<file path="src/rtl/motoro3_ramp_ctrl_pkg.sv">
// Shared types, defaults and helpers for the motoro3 ramp sequencer.
package motoro3_ramp_ctrl_pkg;

    typedef enum logic [2:0] {
        ST_IDLE,
        ST_RAMP,
        ST_HOLD,
        ST_DOWN,
        ST_BRAKE
    } state_t;

    localparam int DEF_FREQ_W    = 10;
    localparam int DEF_FREQ_MIN  = 1;
    localparam int DEF_FREQ_MAX  = 1000;
    localparam int DEF_DIV_W     = 16;
    localparam int DEF_BRAKE_CYC = 1000;

    // Saturate a requested frequency into the legal core range.
    function automatic int clamp_freq(input int f, input int lo, input int hi);
        if (f < lo) return lo;
        if (f > hi) return hi;
        return f;
    endfunction

endpackage

</file>
<file path="src/rtl/motoro3_ramp_ctrl_if.sv">
// Command handshake between a requester and the ramp sequencer.
interface motoro3_ramp_ctrl_if
    import motoro3_ramp_ctrl_pkg::*;
#(
    parameter int FREQ_W = DEF_FREQ_W
);
    logic              cmdValid;
    logic              cmdReady;
    logic              cmdRun;
    logic              cmdDir;
    logic [FREQ_W-1:0] cmdFreq;

    modport master (output cmdValid, output cmdRun, output cmdDir, output cmdFreq, input cmdReady);
    modport slave  (input cmdValid, input cmdRun, input cmdDir, input cmdFreq, output cmdReady);
endinterface

</file>
<file path="src/rtl/motoro3_ramp_ctrl_tick_div.sv">
// Clock divider producing a one-cycle tick every max(div,1) enabled clocks.
module motoro3_tick_div #(
    parameter int DIV_W = 16
) (
    input  logic             clk,
    input  logic             nRst,
    input  logic             clr,
    input  logic             en,
    input  logic [DIV_W-1:0] div,
    output logic             tick
);
    logic [DIV_W-1:0] cnt;
    logic [DIV_W-1:0] lim;

    // A zero divider behaves like one: tick on every enabled cycle.
    always_comb lim = (div == '0) ? '0 : div - DIV_W'(1);

    // >= so that a divider shrunk below the running count fires at once.
    assign tick = en && (cnt >= lim);

    // Count while enabled, restart on tick or on an explicit clear.
    always_ff @(posedge clk) begin
        if (!nRst || clr)
            cnt <= '0;
        else if (en)
            cnt <= tick ? '0 : cnt + DIV_W'(1);
    end
endmodule

</file>
<file path="src/rtl/motoro3_ramp_ctrl.sv">
// Sequencer in front of the motoro3 core: ramps frequency with INC/DEC pulses,
// ramps down and brakes before a direction flip or a stop.
module motoro3_ramp_ctrl
    import motoro3_ramp_ctrl_pkg::*;
#(
    parameter int FREQ_W    = DEF_FREQ_W,
    parameter int FREQ_MIN  = DEF_FREQ_MIN,
    parameter int FREQ_MAX  = DEF_FREQ_MAX,
    parameter int DIV_W     = DEF_DIV_W,
    parameter int BRAKE_CYC = DEF_BRAKE_CYC
) (
    input  logic                clk,
    input  logic                nRst,
    motoro3_ramp_ctrl_if.slave  cmd,
    input  logic [DIV_W-1:0]    rampDiv,
    output logic                m3start,
    output logic                m3forceStop,
    output logic                m3invRotate,
    output logic                m3freqINC,
    output logic                m3freqDEC,
    output logic [FREQ_W-1:0]   curFreq,
    output logic                atTarget
);
    localparam logic [FREQ_W-1:0] F_MIN     = FREQ_W'(FREQ_MIN);
    localparam logic [FREQ_W-1:0] F_MAX     = FREQ_W'(FREQ_MAX);
    localparam logic [DIV_W-1:0]  BRAKE_DIV = DIV_W'(BRAKE_CYC);

    state_t            state, state_nxt;
    logic [FREQ_W-1:0] target, target_nxt, cur_nxt, cmd_target;
    logic              inv_nxt, stop_pend, stop_nxt, rev_pend, rev_nxt;
    logic              inc_nxt, dec_nxt, ready_q;
    logic              accept, entering, ramp_en, brake_en, ramp_tick, brake_tick;

    assign cmd.cmdReady = ready_q;
    assign accept       = cmd.cmdValid && ready_q;
    assign cmd_target   = FREQ_W'(clamp_freq(int'(cmd.cmdFreq), FREQ_MIN, FREQ_MAX));
    assign entering     = (state_nxt != state);
    assign ramp_en      = (state == ST_RAMP) || (state == ST_DOWN);
    assign brake_en     = (state == ST_BRAKE);

    // Step-rate divider; rampDiv is used live so changes apply at the next compare.
    motoro3_tick_div #(.DIV_W(DIV_W)) u_ramp_div (
        .clk(clk), .nRst(nRst), .clr(entering), .en(ramp_en), .div(rampDiv), .tick(ramp_tick)
    );

    // Brake hold timer, same divider with a fixed length.
    motoro3_tick_div #(.DIV_W(DIV_W)) u_brake_div (
        .clk(clk), .nRst(nRst), .clr(entering), .en(brake_en), .div(BRAKE_DIV), .tick(brake_tick)
    );

    // State register.
    always_ff @(posedge clk) begin
        if (!nRst) state <= ST_IDLE;
        else       state <= state_nxt;
    end

    // Next-state, frequency tracking and pending-request decisions.
    always_comb begin
        state_nxt  = state;
        cur_nxt    = curFreq;
        target_nxt = target;
        inv_nxt    = m3invRotate;
        stop_nxt   = stop_pend;
        rev_nxt    = rev_pend;
        inc_nxt    = 1'b0;
        dec_nxt    = 1'b0;
        case (state)
            ST_IDLE: begin
                if (accept && cmd.cmdRun) begin
                    state_nxt  = ST_RAMP;
                    inv_nxt    = cmd.cmdDir;
                    cur_nxt    = F_MIN;
                    target_nxt = cmd_target;
                end
            end
            ST_RAMP, ST_HOLD: begin
                if (accept && !cmd.cmdRun) begin
                    stop_nxt  = 1'b1;
                    state_nxt = ST_DOWN;
                end else if (accept && (cmd.cmdDir != m3invRotate)) begin
                    rev_nxt    = 1'b1;
                    target_nxt = cmd_target;
                    state_nxt  = ST_DOWN;
                end else begin
                    // A same-direction run command retargets immediately.
                    if (accept) target_nxt = cmd_target;
                    if (curFreq == target_nxt) begin
                        state_nxt = ST_HOLD;
                    end else begin
                        state_nxt = ST_RAMP;
                        if (ramp_tick) begin
                            if (curFreq < target_nxt && curFreq < F_MAX) begin
                                cur_nxt = curFreq + FREQ_W'(1);
                                inc_nxt = 1'b1;
                            end else if (curFreq > target_nxt && curFreq > F_MIN) begin
                                cur_nxt = curFreq - FREQ_W'(1);
                                dec_nxt = 1'b1;
                            end
                        end
                    end
                end
            end
            ST_DOWN: begin
                if (curFreq == F_MIN) begin
                    state_nxt = ST_BRAKE;
                end else if (ramp_tick && curFreq > F_MIN) begin
                    cur_nxt = curFreq - FREQ_W'(1);
                    dec_nxt = 1'b1;
                end
            end
            ST_BRAKE: begin
                if (brake_tick) begin
                    if (stop_pend) begin
                        state_nxt  = ST_IDLE;
                        cur_nxt    = '0;
                        target_nxt = '0;
                        stop_nxt   = 1'b0;
                        rev_nxt    = 1'b0;
                    end else begin
                        state_nxt = ST_RAMP;
                        inv_nxt   = ~m3invRotate;
                        rev_nxt   = 1'b0;
                    end
                end
            end
            default: state_nxt = ST_IDLE;
        endcase
    end

    // Registered outputs and datapath, decoded from the upcoming state.
    always_ff @(posedge clk) begin
        if (!nRst) begin
            curFreq     <= '0;
            target      <= '0;
            m3invRotate <= 1'b0;
            stop_pend   <= 1'b0;
            rev_pend    <= 1'b0;
            m3freqINC   <= 1'b0;
            m3freqDEC   <= 1'b0;
            m3start     <= 1'b0;
            m3forceStop <= 1'b1;
            atTarget    <= 1'b0;
            ready_q     <= 1'b1;
        end else begin
            curFreq     <= cur_nxt;
            target      <= target_nxt;
            m3invRotate <= inv_nxt;
            stop_pend   <= stop_nxt;
            rev_pend    <= rev_nxt;
            m3freqINC   <= inc_nxt;
            m3freqDEC   <= dec_nxt;
            m3start     <= (state_nxt != ST_IDLE);
            m3forceStop <= (state_nxt == ST_IDLE) || (state_nxt == ST_BRAKE);
            atTarget    <= (state_nxt == ST_HOLD);
            ready_q     <= (state_nxt == ST_IDLE) || (state_nxt == ST_RAMP) || (state_nxt == ST_HOLD);
        end
    end
endmodule

</file>
<file path="src/flat_wrapper.sv">
// flat-port wrapper written by rule: the top's interface ports become plain ports
module motoro3_ramp_ctrl_flat import motoro3_ramp_ctrl_pkg::*;
#(
    parameter int FREQ_W    = DEF_FREQ_W,
    parameter int FREQ_MIN  = DEF_FREQ_MIN,
    parameter int FREQ_MAX  = DEF_FREQ_MAX,
    parameter int DIV_W     = DEF_DIV_W,
    parameter int BRAKE_CYC = DEF_BRAKE_CYC
)
  (clk, nRst, rampDiv, m3start, m3forceStop, m3invRotate, m3freqINC, m3freqDEC, curFreq, atTarget, cmd_cmdValid, cmd_cmdRun, cmd_cmdDir, cmd_cmdFreq, cmd_cmdReady);
  motoro3_ramp_ctrl_if #(.FREQ_W(FREQ_W)) cmd_i ();
  input  logic clk;
  input  logic nRst;
  input  logic [DIV_W-1:0] rampDiv;
  output logic m3start;
  output logic m3forceStop;
  output logic m3invRotate;
  output logic m3freqINC;
  output logic m3freqDEC;
  output logic [FREQ_W-1:0] curFreq;
  output logic atTarget;
  input wire logic [$bits(cmd_i.cmdValid)-1:0] cmd_cmdValid;
  input wire logic [$bits(cmd_i.cmdRun)-1:0] cmd_cmdRun;
  input wire logic [$bits(cmd_i.cmdDir)-1:0] cmd_cmdDir;
  input wire logic [$bits(cmd_i.cmdFreq)-1:0] cmd_cmdFreq;
  output wire logic [$bits(cmd_i.cmdReady)-1:0] cmd_cmdReady;
  assign cmd_i.cmdValid = cmd_cmdValid;
  assign cmd_i.cmdRun = cmd_cmdRun;
  assign cmd_i.cmdDir = cmd_cmdDir;
  assign cmd_i.cmdFreq = cmd_cmdFreq;
  assign cmd_cmdReady = cmd_i.cmdReady;
  motoro3_ramp_ctrl #(.FREQ_W(FREQ_W), .FREQ_MIN(FREQ_MIN), .FREQ_MAX(FREQ_MAX), .DIV_W(DIV_W), .BRAKE_CYC(BRAKE_CYC)) u_core (.clk(clk), .nRst(nRst), .cmd(cmd_i), .rampDiv(rampDiv), .m3start(m3start), .m3forceStop(m3forceStop), .m3invRotate(m3invRotate), .m3freqINC(m3freqINC), .m3freqDEC(m3freqDEC), .curFreq(curFreq), .atTarget(atTarget));
endmodule
</file>
<file path="config.mk">
export PLATFORM = asap7
export DESIGN_NAME = motoro3_ramp_ctrl_flat
export DESIGN_NICKNAME = d
export VERILOG_FILES = /design/src/rtl/motoro3_ramp_ctrl_pkg.sv /design/src/rtl/motoro3_ramp_ctrl_if.sv /design/src/rtl/motoro3_ramp_ctrl_tick_div.sv /design/src/rtl/motoro3_ramp_ctrl.sv /design/src/flat_wrapper.sv
export SDC_FILE = /design/constraint.sdc
export NUM_CORES = 1
export LEC_CHECK = 0
export BUFFER_PORTS_ARGS = -buffer_cell BUFx4_ASAP7_75t_R
export CORE_ASPECT_RATIO = 0.5
export CORE_MARGIN = 1
export CORE_UTILIZATION = 66
export CORNER = WC
export CTS_CLUSTER_DIAMETER = 40
export DETAILED_ROUTE_END_ITERATION = 10
export GPL_TIMING_DRIVEN = 0
export PLACE_DENSITY_LB_ADDON = 0.3
export SYNTH_ARGS = -nofsm -noshare
export SYNTH_HDL_FRONTEND = slang
export SYNTH_SLANG_ARGS = --single-unit
</file>
<file path="constraint.sdc">
# times in ps, capacitances in fF
create_clock -name clk -period 1930 [get_ports clk]
set_input_delay 96.5 -clock clk [delete_from_list [all_inputs] [get_ports clk]]
set_output_delay 96.5 -clock clk [all_outputs]
set_load 1 [all_outputs]
</file>
# Yosys cells after proc, flatten, opt, wreduce, memory -nomap -nowiden
# Index checks and enable logic that the tools add are counted.
# Widths: inputs -> output; s select.
word_totals:
  ff_bits: 63
  inputBits: 31
  word_cells: 138
op_classes:
  add_sub_neg: 5
  n_lt_le_gt_ge: 8
  eq_ne: 23
  n_mux: 55
  bitwise: 4
  n_reduce_logical: 30
ops:
  columns: ["operator", "count"]
  rows:
  - ["$mux 10", 21]
  - ["$mux 16", 3]
  - ["$pmux 10 s4", 1]
  - ["$add 16x1->16 const B", 2]
  - ["$pmux 10 s3", 1]
  - ["$mux 1", 19]
  - ["$ge 16x10->1 const B", 1]
  - ["$ge 16x16->1", 1]
  - ["$logic_not 16->1", 1]
  - ["$sub 16x1->16 const B", 1]
  - ["$mux 3", 5]
  - ["$ne 2x2->1 const B", 6]
  - ["$pmux 3 s4", 1]
  - ["$reduce_and 11->1", 1]
  - ["$add 10x1->10 const B", 1]
  - ["$eq 10x1->1 const B", 1]
  - ["$eq 10x10->1", 1]
  - ["$gt 10x1->1 const B", 1]
  - ["$gt 10x10->1", 1]
  - ["$gt 10x10->1 const B", 1]
  - ["$lt 10x1->1 const B", 1]
  - ["$lt 10x10->1", 1]
  - ["$lt 10x10->1 const B", 1]
  - ["$ne 2x1->1 const B", 5]
  - ["other kinds (22)", 47]

# Depth between registers and ports, before layout
# Gate-level depths: netlist of the first run.
logic_depth:
  ltp_word: 18
  ltp_mapped: 15

# Hierarchy
# A second synthesis of the first run with hierarchy kept.
hier_totals:
  hier_cells: 803
  area_unflattened_um2: 93.225
by_module_without_submodules:
  columns: ["mod", "instances", "cells_each", "area_each_um2"]
  rows:
  - ["motoro3_ramp_ctrl", 1, 380, 42.690]
  - ["motoro3_tick_div at u_core.u_ramp_div", 1, 251, 29.247]
  - ["motoro3_tick_div at u_core.u_brake_div", 1, 172, 21.287]

# Worst setup path before layout of the first run
# Ideal clock, no wire load.
synth_path:
  kind: "in2reg"
  startpoint: "in rampDiv[5]"
  endpoint: "reg u_core.curFreq[6]"
  arrival_ps: 753.3
  setup_slack_ps: 1168.8
  path_stages: 15
  path_cell_list: "BUFx6f -> OR4x1 -> OR3x1 -> BUFx6f -> OA211x2 -> OR4x1 -> OR3x1 -> AND2x2 -> MAJx2 -> OA22x2 -> OA21x2 -> BUFx6f -> OR3x1 -> OA211x2 -> BUFx6f"
synth_via:
  elab_chain_cells: 7
  word_cells_on_any_way: 9
synth_rtl:
  columns: ["item", "line", "text"]
  rows:
  - ["start, declared", "flat_wrapper.sv:14", "input logic [DIV_W-1:0] rampDiv;"]
  - ["$sub 16x1->16 / $logic_not 16->1 (equally long branches)", "motoro3_ramp_ctrl_tick_div.sv:16", "always_comb lim = (div == '0) ? '0 : div - DIV_W'(1);"]
  - ["$mux 16 (*)", "motoro3_ramp_ctrl_tick_div.sv:16", null]
  - ["$ge 16x16->1 (*)", "motoro3_ramp_ctrl_tick_div.sv:19", "assign tick = en && (cnt >= lim);"]
  - ["$logic_and 1x1->1 (*)", "motoro3_ramp_ctrl_tick_div.sv:19", null]
  - ["$logic_and 1x1->1", "motoro3_ramp_ctrl.sv:106", "end else if (ramp_tick && curFreq > F_MIN) begin"]
  - ["$ne 2x2->1 (no source line)", null, null]
  - ["$reduce_and 11->1 (no source line) (*)", null, null]
  - ["end signal, assigned", "motoro3_ramp_ctrl.sv:145", "curFreq <= cur_nxt;"]
  - ["end, declared", "motoro3_ramp_ctrl.sv:21", "output logic [FREQ_W-1:0] curFreq,"]
# Every way passes the cells marked *; elsewhere a longest branch is shown, timed or not.
# A chain may end at the register's enable or synchronous reset.

# Worst setup path in the final report of the first run
layout_path:
  startpoint: "reg u_core.ready_q, in the netlist u_core.cmd.cmdReady"
  endpoint: "reg u_core.u_ramp_div.cnt[15]"
layout_via:
  elab_chain_cells: 12
  word_cells_on_any_way: 16
layout_rtl:
  columns: ["item", "line", "text"]
  rows:
  - ["start, declared", "motoro3_ramp_ctrl.sv:31", "logic inc_nxt, dec_nxt, ready_q;"]
  - ["start signal, assigned", "motoro3_ramp_ctrl.sv:155", "ready_q <= (state_nxt == ST_IDLE) || (state_nxt == ST_RAMP) || (state_nxt == ST_HOLD);"]
  - ["$logic_and 1x1->1 (*)", "motoro3_ramp_ctrl.sv:35", "assign accept = cmd.cmdValid && ready_q;"]
  - ["$mux 10", "motoro3_ramp_ctrl.sv:86", "if (accept) target_nxt = cmd_target;"]
  - ["$mux 10", "motoro3_ramp_ctrl.sv:80", "end else if (accept && (cmd.cmdDir != m3invRotate)) begin"]
  - ["$mux 10", "motoro3_ramp_ctrl.sv:77", "if (accept && !cmd.cmdRun) begin"]
  - ["$mux 10", "motoro3_ramp_ctrl.sv:67", "case (state)"]
  - ["$eq 10x10->1", "motoro3_ramp_ctrl.sv:87", "if (curFreq == target_nxt) begin"]
  - ["$mux 2", "motoro3_ramp_ctrl.sv:87", null]
  - ["$mux 3", "motoro3_ramp_ctrl.sv:80", null]
  - ["$mux 3", "motoro3_ramp_ctrl.sv:77", null]
  - ["$pmux 3 s4 (*)", "motoro3_ramp_ctrl.sv:67", null]
  - ["$ne 3x3->1 (*)", "motoro3_ramp_ctrl.sv:37", "assign entering = (state_nxt != state);"]
  - ["$logic_or 1x1->1 (*)", "motoro3_ramp_ctrl_tick_div.sv:23", "if (!nRst || clr)"]
  - ["end signal, assigned", "motoro3_ramp_ctrl_tick_div.sv:26", "cnt <= tick ? '0 : cnt + DIV_W'(1);"]
  - ["end, declared", "motoro3_ramp_ctrl_tick_div.sv:12", "logic [DIV_W-1:0] cnt;"]
# Every way passes the cells marked *; elsewhere a longest branch is shown, timed or not. The select of a mux whose other input is x is not followed.

==> flow_summary.yaml, run 1 <==
run_status:
  status: "completed"
drt:
  drtIter0Drc: 226
  detail-route-antenna-nets: 0
  wl_um: 1490
  wl_per_cell_um: 2.04
  wl_m2_um: 544
  m4_length_um: 185
  viasPerCell: 8.14
  first_pass_iters: 4
  via_count: 5916
  drc: 0
  m3RoutedLength_um: 725
place:
  place_ws_ps: 1075
  placed_cells: 711
  dpl_cell_area_um2: 80.1
  hpwl_um: 1140
  io_buffers: 44
  gp_congestion: 0.613
logic_synthesis:
  ys.flop_type: "DFFHQNx1"
  postSynthAreaPerCell_um2: 0.121
  postSynthCellCount: 613
  synth_cell_type_count: 42
  synth.cell_area_um2: 74.0
  synth_seq_area_share_pct: 24.8
  synthArstFlopShare_pct: 0
  synth-seq-cells: 63
  syn_nets: 644
  synth_warnings: 1
die:
  num_rows: 27
  die_h_um: 9.49
  ioPinCount: 48
  start_util_pct: 68.1
  dieArea_um2: 161
  core-area_um2: 109
  die_x_um: 17.0
sta:
  tns_ps: 0
  finalCritPeriodShare_pct: 42.1
  slew_viol_final: 0
  fin_ws_ps: 1117
  max_freq_ghz: 1.23
  clock_skew_ps: 6.32
  rsz0062_at_grt: "false"
  whs_ps: 61.9
  fin_crit_ps: 813
  finalSetupViolCount: 0
  hold_viol_final: 0
  tightest_slew_ps: 125
  slew_headroom_pct: 60.9
power_and_ir_drop:
  leakage_nw: 1050
  pwr-share-comb_pct: 46.2
  power.share.clock_pct: 21.5
  power.total_mw: 0.109
  pwr-share-seq_pct: 32.3
  power_switching_mw: 0.0383
  p_int_mw: 0.0700
  switching_share_pct: 35.0
  power.density_mw_per_mm2: 1340
  irDropWorstVdd_v: 0.000770
cts:
  cts_setup_buffers: 0
  clock_sinks: 63
  clock_path_buffers: 2
  holdBufCountCts: 0
  cts_tree: "built"
  clk-insertion-delay-late_ps: 93
  cts_root_buffer: "BUFx4"
  post_cts_resized: 0
  clkTransAtPathRegs_ps: 35
  htreeDepth: 3
  cts_made_buffers: 9
critical_path:
  cp_max_fo: 10
  worstPathRequired_ps: 2021
  worst_setup_path_start_kind: "flop"
  cp-end-kind: "flop"
  crit_type: "flop to flop"
  worstPathArrival_ps: 904
job:
  drv_cap: 0
layout:
  fin_nets: 699
  layout_commonest_cell: "DFFHQNx1"
  diodes: 0
  final_cells: 727
  area_delta_synth_final_pct: 10.6
  final_util_pct: 75.3
  layout-drive-gt1-share_pct: 39.5
  stdcell_area_um2: 81.9
  layout_common_cells: "DFFHQNx1, BUFx4, INVx1"
worst_hold_path:
  hp-class: "input pin to flop"
grt:
  grt_pass1_vias: 5374
  grt-ovfl-total: 0
  track_usage_pct: 11.4
  grt_max_degree: 13
  grt_pass1_wl_um: 2420
## power by group through the flow
stage | clock network [mW] | registers (mW) | logic (mW)
finish | 0.0236 | 0.0354 | 0.0505
global route | 0.0246 | 0.0354 | 0.0521
CTS | 0.0236 | 0.0354 | 0.0499
detailed placement | 0 | 0.0366 | 0.0495
global placement | 0 | 0.0366 | 0.0492
floorplan | 0 | 0.0364 | 0.0413
## Yosys cell counts, types with 3 or more instances
master	count	area, um2
XOR2x2	11	1.76
OR3x1	42	3.67
NOR3x1	7	1.12
AND4x1	15	1.53
AND2x2	30	2.62
OA211x2	29	3.38
BUFx2	32	2.33
XNOR2x2	19	3.05
AOI221x1	6	1.22
OA21x2	34	3.47
AO221x1	10	1.46
NAND2x1	41	3.59
AO21x1	31	2.71
BUFx6f	6	0.875
AOI211x1	7	1.22
OR2x2	20	1.75
INVx1	49	2.14
OR4x1	19	1.94
OA31x2	5	1.09
AND3x1	45	3.94
DFFHQNx1	63	18.4
OAI21x1	14	1.63
OR5x1	4	0.467
AND5x1	4	0.467
AO32x1	11	1.28
NOR2x1	22	1.92
MAJx2	3	0.394
AOI21x1	9	1.05
BUFx3	6	0.525
## worst max-delay path, stage by stage (launching register included)
cell      delay, ps
DFFHQNx1         78
BUFx3            43
INVx2            32
NAND2x1          39
BUFx2            59
AOI221x1         48
OR4x1            64
OR4x1            64
OR4x1            69
AOI21x1          28
XNOR2x2          56
OA211x2          52
BUFx2            49
AND2x2           46
BUFx3            40
AND2x2           37
## flip-flops by register name (all words and copies together), names as in the netlist, 3 cells and up
name / cells
u_core.u_brake_div.cnt: 16
u_core.u_ramp_div.cnt: 16
u_core.curFreq: 10
u_core.target: 10
u_core.state: 3
## path summary, 6_finish.rpt
check	cells after the start	startpoint	end	slack (ps)
worst max-delay path	15	u_core.cmd.cmdReady$_SDFF_PN1_	u_core.u_ramp_div.cnt[15]$_SDFFE_PP0P_	1117
worst min-delay path	3	cmd_cmdDir	u_core.m3invRotate$_SDFFE_PN0P_	62
worst max register to register	15	u_core.cmd.cmdReady$_SDFF_PN1_	u_core.u_ramp_div.cnt[15]$_SDFFE_PP0P_	1117
worst min register to register	1	u_core.u_brake_div.cnt[11]$_SDFFE_PP0P_	u_core.u_brake_div.cnt[11]$_SDFFE_PP0P_	86
## metal layers
metal	GRT usage [%]	part of all wire, %	up-vias
M2	26.5	37	3118
M5	2.33	2.0	0
M4	3.45	12	34
M1	-	-	2335
M3	22.9	49	429
M6	0	0	0
M7	0	0	-
## cell families (layout without fill, tap and decap cells)
family / after synthesis / after routing / synth area share [%]
compound gates: 170 / 170 / 28.2
xor+xnor: 31 / 31 / 6.74
simple gates: 252 / 252 / 31.7
flops: 63 / 63 / 24.8
fa+ha+maj: 3 / 3 / 0.532
buf+inv: 94 / 154 / 8.02
## area by class of cell
class	count	area, um2
Clock buffer	11	1.33
Fill cell	605	26.8
Tap cell	54	1.57
Sequential cell	63	18.4
Buffer	44	3.73
Timing Repair Buffer	44	4.49
Clock inverter	5	0.467
Inverter	50	2.20
Multi-Input combinational cell	456	49.7
Power figures use the tool's default switching activity.
==> run 2: changes to the inputs <==
ABC_AREA = 1   (was not set)
CORE_UTILIZATION = 56   (was 66)
clock period = 670 ps   (was 1930 ps; I/O delays follow)
==> run 2 against run 1 <==
First-iteration DRC count decreased by 62%. Clock skew increased by 0.55 ps. Design area increased by 16%. Fmax increased by 25%.
==> flow_summary.yaml, run 2 <==
place:
  gp_congestion: 0.552
  io_buffers: 47
  placed_cells: 851
  hpwl_um: 1250
  place_ws_ps: -51.2
  dpl_cell_area_um2: 91.2
power_and_ir_drop:
  leakage_nw: 1170
  switching_share_pct: 37.6
  pwr-share-comb_pct: 39.5
  power.total_mw: 0.284
  power.density_mw_per_mm2: 2980
  p_int_mw: 0.176
  irDropWorstVdd_v: 0.00132
  power.share.clock_pct: 25.7
  power_switching_mw: 0.107
  pwr-share-seq_pct: 34.8
sta:
  tightest_slew_ps: 139
  slew_headroom_pct: 56.4
  rsz0062_at_grt: "true"
  max_freq_ghz: 1.53
  finalCritPeriodShare_pct: 97.3
  clock_skew_ps: 6.87
  fin_crit_ps: 652
  hold_viol_final: 0
  slew_viol_final: 0
  finalSetupViolCount: 0
  fin_ws_ps: 18.1
layout:
  reg.largest.list: "u_core.u_brake_div.cnt (16), u_core.u_ramp_div.cnt (16)"
  seqCellArea_um2: 18.4
  final_cells: 886
  layout_commonest_cell: "INVx1"
  diodes: 0
  layout-drive-gt1-share_pct: 28.6
  fill_cells: 763
  final_util_pct: 65.7
  fin_nets: 850
  area_delta_synth_final_pct: 12.7
  layout_common_cells: "INVx1, NOR2x1, NAND2x1"
  stdcell_area_um2: 95.4
  multiInputGateArea_um2: 59.2
critical_path:
  cp_num_cells: 15
  rr_worst_depth: 15
  cp-end-kind: "flop"
  r2r-end: "u_core.u_ramp_div.cnt[14]$_SDFFE_PP0P_"
  max_stage_delay_ps: 114
  worstPathRequired_ps: 739
  crit_slowest_cell: "DFFHQNx1"
  path_delay_family: "simple AND/OR/NAND/NOR gates"
  r2r_setup_slack_ps: 18
  crit_type: "flop to flop"
  r2r_start: "u_core.cmd.cmdReady$_SDFF_PN1_"
  cp_max_fo: 10
  worstPathArrival_ps: 721
  path_cells: "BUFx3 > OR3x1 > NAND2x1 > XOR2x2 > NOR2x1 > NAND2x1 > NOR2x1 > AND2x2 > NAND2x2 > OA21x2 > NOR2x2 > XOR2x2 > NAND2x2 > BUFx6f > NOR3x1"
  critPathBufInv: 2
  worst_setup_path_start_kind: "flop"
worst_hold_path:
  min_to: "u_core.m3invRotate$_SDFFE_PN0P_"
  min_from: "cmd_cmdDir"
  hp-class: "input pin to flop"
  hold-path-cell-count: 4
logic_synthesis:
  synth.cell_area_um2: 84.6
  synth.top_cells.by_count: "INVx1, NOR2x1, NAND2x1"
  synth-seq-cells: 63
  yosysTopAreaCellShare_pct: 21.7
  postSynthCellCount: 742
  synth_warnings: 1
  synth_seq_area_share_pct: 21.7
  postSynthAreaPerCell_um2: 0.114
  ys.flop_type: "DFFHQNx1"
  synth.area.top_cells: "DFFHQNx1, NOR2x1, OAI21x1"
  yosys.area.top_type: "DFFHQNx1"
  yosysMostFrequentCell: "INVx1"
  syn_nets: 773
  synth_cell_type_count: 35
  synthArstFlopShare_pct: 0
grt:
  grt_max_degree: 14
  grt_pass1_wl_um: 2630
  track_usage_pct: 9.61
  grt-ovfl-total: 0
  grt_pass1_vias: 5832
cts:
  clock_sinks: 63
  cts_tree: "built"
  holdBufCountCts: 0
  clkTransAtPathRegs_ps: 36
  clk-insertion-delay-late_ps: 93
  cts_root_buffer: "BUFx4"
  cts_made_buffers: 9
  htreeDepth: 3
  clock_path_buffers: 2
drt:
  m3RoutedLength_um: 785
  wl_m2_um: 637
  viasPerCell: 7.09
  detail-route-antenna-nets: 0
  wl_um: 1610
  m4_length_um: 148
  drc: 0
  via_count: 6286
  first_pass_iters: 4
  wl_per_cell_um: 1.81
  drtIter0Drc: 87
die:
  dieArea_um2: 207
  die_h_um: 10.7
  start_util_pct: 58.3
  ioPinCount: 48
  die_x_um: 19.4
  num_rows: 31
  core-area_um2: 145
job:
  drv_cap: 0
run_status:
  status: "completed"
[run 2: changes by cell type after synthesis, sizes merged, moves of 21 or more]
cell   delta
AND3     -31
AOI21    +44
INV      +64
NAND2    +53
NOR2     +80
OA211    -21
OAI21    +54
OR3      -28
XOR2     +24
[run 2: layout make-up]
type / count / share of cell area, %
clock buffer: 10 / 1.42
inverter: 114 / 5.32
sequential: 63 / 19.3
buffer: 27 / 2.46
timing repair buffer: 66 / 6.71
clock inverter: 6 / 0.841
multi-input combinational: 538 / 62.1
tap: 62 / 1.90
[run 2: worst max path at each step]
stage	startpoint	slack [ps]	endpoint
3_3_place_gp	u_core.cmd.cmdReady$_SDFF_PN1_	-43	u_core.curFreq[4]$_SDFFE_PN0P_
4_1_cts	u_core.cmd.cmdReady$_SDFF_PN1_	4	u_core.curFreq[1]$_SDFFE_PN0P_
5_1_grt	u_core.cmd.cmdReady$_SDFF_PN1_	-2	u_core.u_ramp_div.cnt[14]$_SDFFE_PP0P_
3_5_place_dp	u_core.cmd.cmdReady$_SDFF_PN1_	-51	u_core.curFreq[1]$_SDFFE_PN0P_
2_1_floorplan	u_core.cmd.cmdReady$_SDFF_PN1_	18	u_core.curFreq[0]$_SDFFE_PN0P_
6_report	u_core.cmd.cmdReady$_SDFF_PN1_	18	u_core.u_ramp_div.cnt[14]$_SDFFE_PP0P_
[run 2: timing repair]
item	in CTS	in global routing
endpoints found under the setup margin	40	40
resized for setup	3	5
cloned	0	1
pin swaps	4	4
setup buffers	8	10
[run 2: kinds of logic (layout without fill, tap and decap cells)]
group	count (synthesis)	count (layout)	synth area share, %
compound gates	183	183	24.5
simple gates	311	311	36.9
fa+ha+maj	5	5	0.775
xor+xnor	39	39	7.39
flops	63	63	21.7
buf+inv	141	223	8.72
[run 2: power by group through the flow]
stage	logic [mW]	registers, mW	clock network (mW)
detailed placement	0.106	0.103	0
CTS	0.109	0.0989	0.0737
global placement	0.105	0.103	0
floorplan	0.0890	0.102	0
global route	0.117	0.0992	0.0765
finish	0.112	0.0990	0.0732
[run 2: per-stage QoR]
stage	setup TNS, ps	hold slack (ps)
2_1_floorplan	0	64.3
3_3_place_gp	-741	84.1
3_5_place_dp	-966	84.9
4_1_cts	0	5.41
5_1_grt	-2.77	4.25
6_report	0	7.99
[run 2: worst register-to-register path: stages, from the launching register on]
cell and delay (ps):
DFFHQNx1 114, BUFx3 48, OR3x1 51, NAND2x1 31, XOR2x2 40, NOR2x1 16
NAND2x1 29, NOR2x1 26, AND2x2 39, NAND2x2 21, OA21x2 43, NOR2x2 18
XOR2x2 60, NAND2x2 26, BUFx6f 44, NOR3x1 23
[run 2: routing by layer]
metal	track usage, %	part of all wire, %	vias up
M1	-	-	2549
M2	22.5	40	3380
M3	19.6	49	312
M4	2.40	9.2	45
M5	1.76	2.1	0
M6	0	0	0
M7	0	0	-
==> run 3: changes to the inputs <==
--- a/config.mk
+++ b/config.mk
@@ -19,2 +19,4 @@
 export SYNTH_HDL_FRONTEND = slang
+export SYNTH_HIERARCHICAL = 1
+export SYNTH_MINIMUM_KEEP_SIZE = 0
 export SYNTH_SLANG_ARGS = --single-unit
==> constraint.sdc (replaced) <==
# times in ps, capacitances in fF
create_clock -name clk -period 670 [get_ports clk]
set_input_delay 167.5 -clock clk [delete_from_list [all_inputs] [get_ports clk]]
set_output_delay 167.5 -clock clk [all_outputs]
set_load 1 [all_outputs]
==> run 3 against run 2 <==
The flow now finishes with violations (setup timing). Via count is 15% higher. Clock power shrank 9.8%. Cell count rose by 22%. Global-route usage rose by 0.26 points. Worst hold slack improved by 85 ps. Wire length rose by 13%. Total power grew 100%. Sequential power up 26%. Critical path depth grew 8. Largest power group unchanged.
==> flow_summary.yaml, run 3 <==
drt:
  drc: 0
  drtIter0Drc: 64
  m3RoutedLength_um: 936
  detail-route-antenna-nets: 0
  m4_length_um: 121
  wl_um: 1820
  viasPerCell: 6.66
  wl_per_cell_um: 1.68
  first_pass_iters: 3
  via_count: 7209
  wl_m2_um: 714
layout:
  layout-drive-gt1-share_pct: 35.7
  layout_common_cells: "NOR2x1, NAND2x1, INVx1"
  final_cells: 1083
  area_delta_synth_final_pct: 17.3
  fin_nets: 1041
  final_util_pct: 66.9
  diodes: 0
  layout_commonest_cell: "NOR2x1"
  reg.largest.list: "u_core/u_brake_div/cnt (16), u_core/u_ramp_div/cnt (16)"
critical_path:
  crit_type: "flop to flop"
  crit_slowest_cell: "DFFHQNx1"
  cp_max_fo: 5
  worst_setup_path_start_kind: "flop"
  worstPathArrival_ps: 833
  worstPathRequired_ps: 738
  max_stage_delay_ps: 90
  path_cells: "NOR2x1 > INVx1 > OA21x2 > OAI21x1 > AOI21x1 > OAI21x1 > NAND3x1 > AOI21x1 > INVx5 > AND3x4 > INVx4 > NAND2x2 > INVx1 > OA211x2 > NOR2x1 > OAI21x1 > AND2x2 > OR3x1 > NOR2x2 > INVx3 > BUFx6f > OR3x1 > NOR2x2"
  path_delay_family: "simple AND/OR/NAND/NOR gates"
  crit_top_cell: "OAI21x1"
  critPathBufInv: 6
  cp-end-kind: "flop"
sta:
  fin_crit_ps: 765
  tns_ps: -3365
  hold_viol_final: 0
  rsz0062_at_grt: "true"
  finalCritPeriodShare_pct: 114
  finalSetupViolCount: 52
  max_freq_ghz: 1.31
  fin_ws_ps: -94.8
  tightest_slew_ps: 144
  slew_viol_final: 0
  clock_skew_ps: 7.75
  slew_headroom_pct: 55.1
cts:
  clk-insertion-delay-late_ps: 92
  cts_root_buffer: "BUFx4"
  cts_tree: "built"
  clkTransAtPathRegs_ps: 35
  htreeDepth: 3
  holdBufCountCts: 0
  clock_path_buffers: 2
  cts_made_buffers: 9
  clock_sinks: 63
die:
  num_rows: 34
  die_x_um: 20.7
  dieArea_um2: 234
  ioPinCount: 48
  die_h_um: 11.3
  start_util_pct: 57.0
  core-area_um2: 171
grt:
  grt-ovfl-total: 0
  grt_pass1_wl_um: 3040
  grt_max_degree: 12
  grt_pass1_vias: 6882
  track_usage_pct: 9.86
logic_synthesis:
  synth_seq_area_share_pct: 18.8
  synthArstFlopShare_pct: 0
  synth_cell_type_count: 44
  synth-seq-cells: 63
  synth-xor-area-share_pct: 7.07
  synth.top_cells.by_count: "NOR2x1, INVx1, NAND2x1"
  ys.flop_type: "DFFHQNx1"
  yosysMostFrequentCell: "NOR2x1"
  yosysTopAreaCellShare_pct: 18.8
  synth_comb_area_leader: "simple AND/OR/NAND/NOR gates"
  synth_compound_area_share_pct: 23.4
  synth.cell_area_um2: 97.5
  yosys.area_share.adder_pct: 0.942
  synthSimpleGateAreaFrac_pct: 41.2
  postSynthAreaPerCell_um2: 0.113
  synth_warnings: 35
  yosys.area.top_type: "DFFHQNx1"
  postSynthCellCount: 864
  synth.area.top_cells: "DFFHQNx1, NOR2x1, OAI21x1"
job:
  drv_cap: 0
place:
  gp_congestion: 0.575
  hpwl_um: 1360
  io_buffers: 47
  placed_cells: 1014
power_and_ir_drop:
  power_switching_mw: 0.254
  p_int_mw: 0.314
  switching_share_pct: 44.6
  power.density_mw_per_mm2: 4970
  pwr-share-comb_pct: 66.4
  leakage_nw: 1450
  pwr-share-seq_pct: 21.9
  irDropWorstVdd_v: 0.00203
  power.share.clock_pct: 11.6
run_status:
  status: "complete, but fails checks"
  violations: "setup timing"
worst_hold_path:
  hp-class: "flop to flop"
## run 3: cell types whose count changed in the layout (fill, tap and decap cells not counted), moves of 14 or more
| cell | delta |
|---|---|
| NOR2x2 | +25 |
| NOR2x1 | +16 |
| INVx1 | -16 |
| INVx2 | +14 |
| TIEHIx1 | +15 |
| TIELOx1 | +22 |
| AND2x2 | +22 |
| BUFx2 | +18 |
| OAI21x1 | +14 |
## run 3: path summary, 6_finish.rpt
path | endpoint | from | slack [ps] | depth (start not counted)
min | u_core/target[0]$_SDFFE_PN0P_ | u_core/target[0]$_SDFFE_PN0P_ | 93 | 1
max reg2reg | u_core/u_brake_div/cnt[8]$_SDFFE_PP0P_ | u_core/u_brake_div/cnt[0]$_SDFFE_PP0P_ | -95 | 23
min reg2reg | u_core/target[0]$_SDFFE_PN0P_ | u_core/target[0]$_SDFFE_PN0P_ | 93 | 1
max | u_core/u_brake_div/cnt[8]$_SDFFE_PP0P_ | u_core/u_brake_div/cnt[0]$_SDFFE_PP0P_ | -95 | 23
## run 3: logic make-up after synthesis
family | Yosys count
compound gates | 202
xor+xnor | 43
fa+ha+maj | 7
buf+inv | 149
flops | 63
other cells | 2
simple gates | 398
## run 3: power by group through the flow
stage	Combinational, mW	Clock (mW)	Sequential (mW)
detailed placement	0.341	0	0.128
global route	0.396	0.0694	0.125
global placement	0.337	0	0.128
CTS	0.365	0.0663	0.125
floorplan	0.296	0	0.127
finish	0.378	0.0660	0.125
## run 3: layout make-up
type,instances,area (um2)
multi-input cells,651,72.1
fillers,905,56.6
flip-flops and latches,63,18.4
repair buffers,104,10.4
inverters,120,5.86
plain buffers,24,2.38
well taps,68,1.98
tie cells,37,1.62
clock buffers,12,1.40
clock inverters,4,0.321
## run 3: metrics by stage
step / instance area, um2 / hold WS, ps / setup WS (ps) / power (mW)
after floorplan: 99.3 / 86.2 / -213 / 0.423
after global placement: 106 / 89.2 / -317 / 0.465
after detailed placement: 106 / 91.2 / -331 / 0.469
after CTS: 114 / 92.1 / -125 / 0.556
after global routing: 114 / 96.2 / -117 / 0.590
final: 114 / 92.5 / -94.8 / 0.569
## run 3: what timing repair did
| action | CTS | global route |
|---|---|---|
| setup buffers | 40 | 12 |
| cloned | 5 | 1 |
| endpoints found under the setup margin | 61 | 52 |
| pin swaps | 62 | 40 |
| gates resized for setup | 74 | 17 |
## run 3: routing by layer
metal / track usage (%) / vias to the layer above / share of wire [%]
M1: - / 3023 / -
M7: 0 / - / 0
M3: 21.9 / 279 / 52
M5: 1.85 / 0 / 2.4
M4: 2.35 / 46 / 6.7
M6: 0 / 0 / 0
M2: 21.3 / 3861 / 39
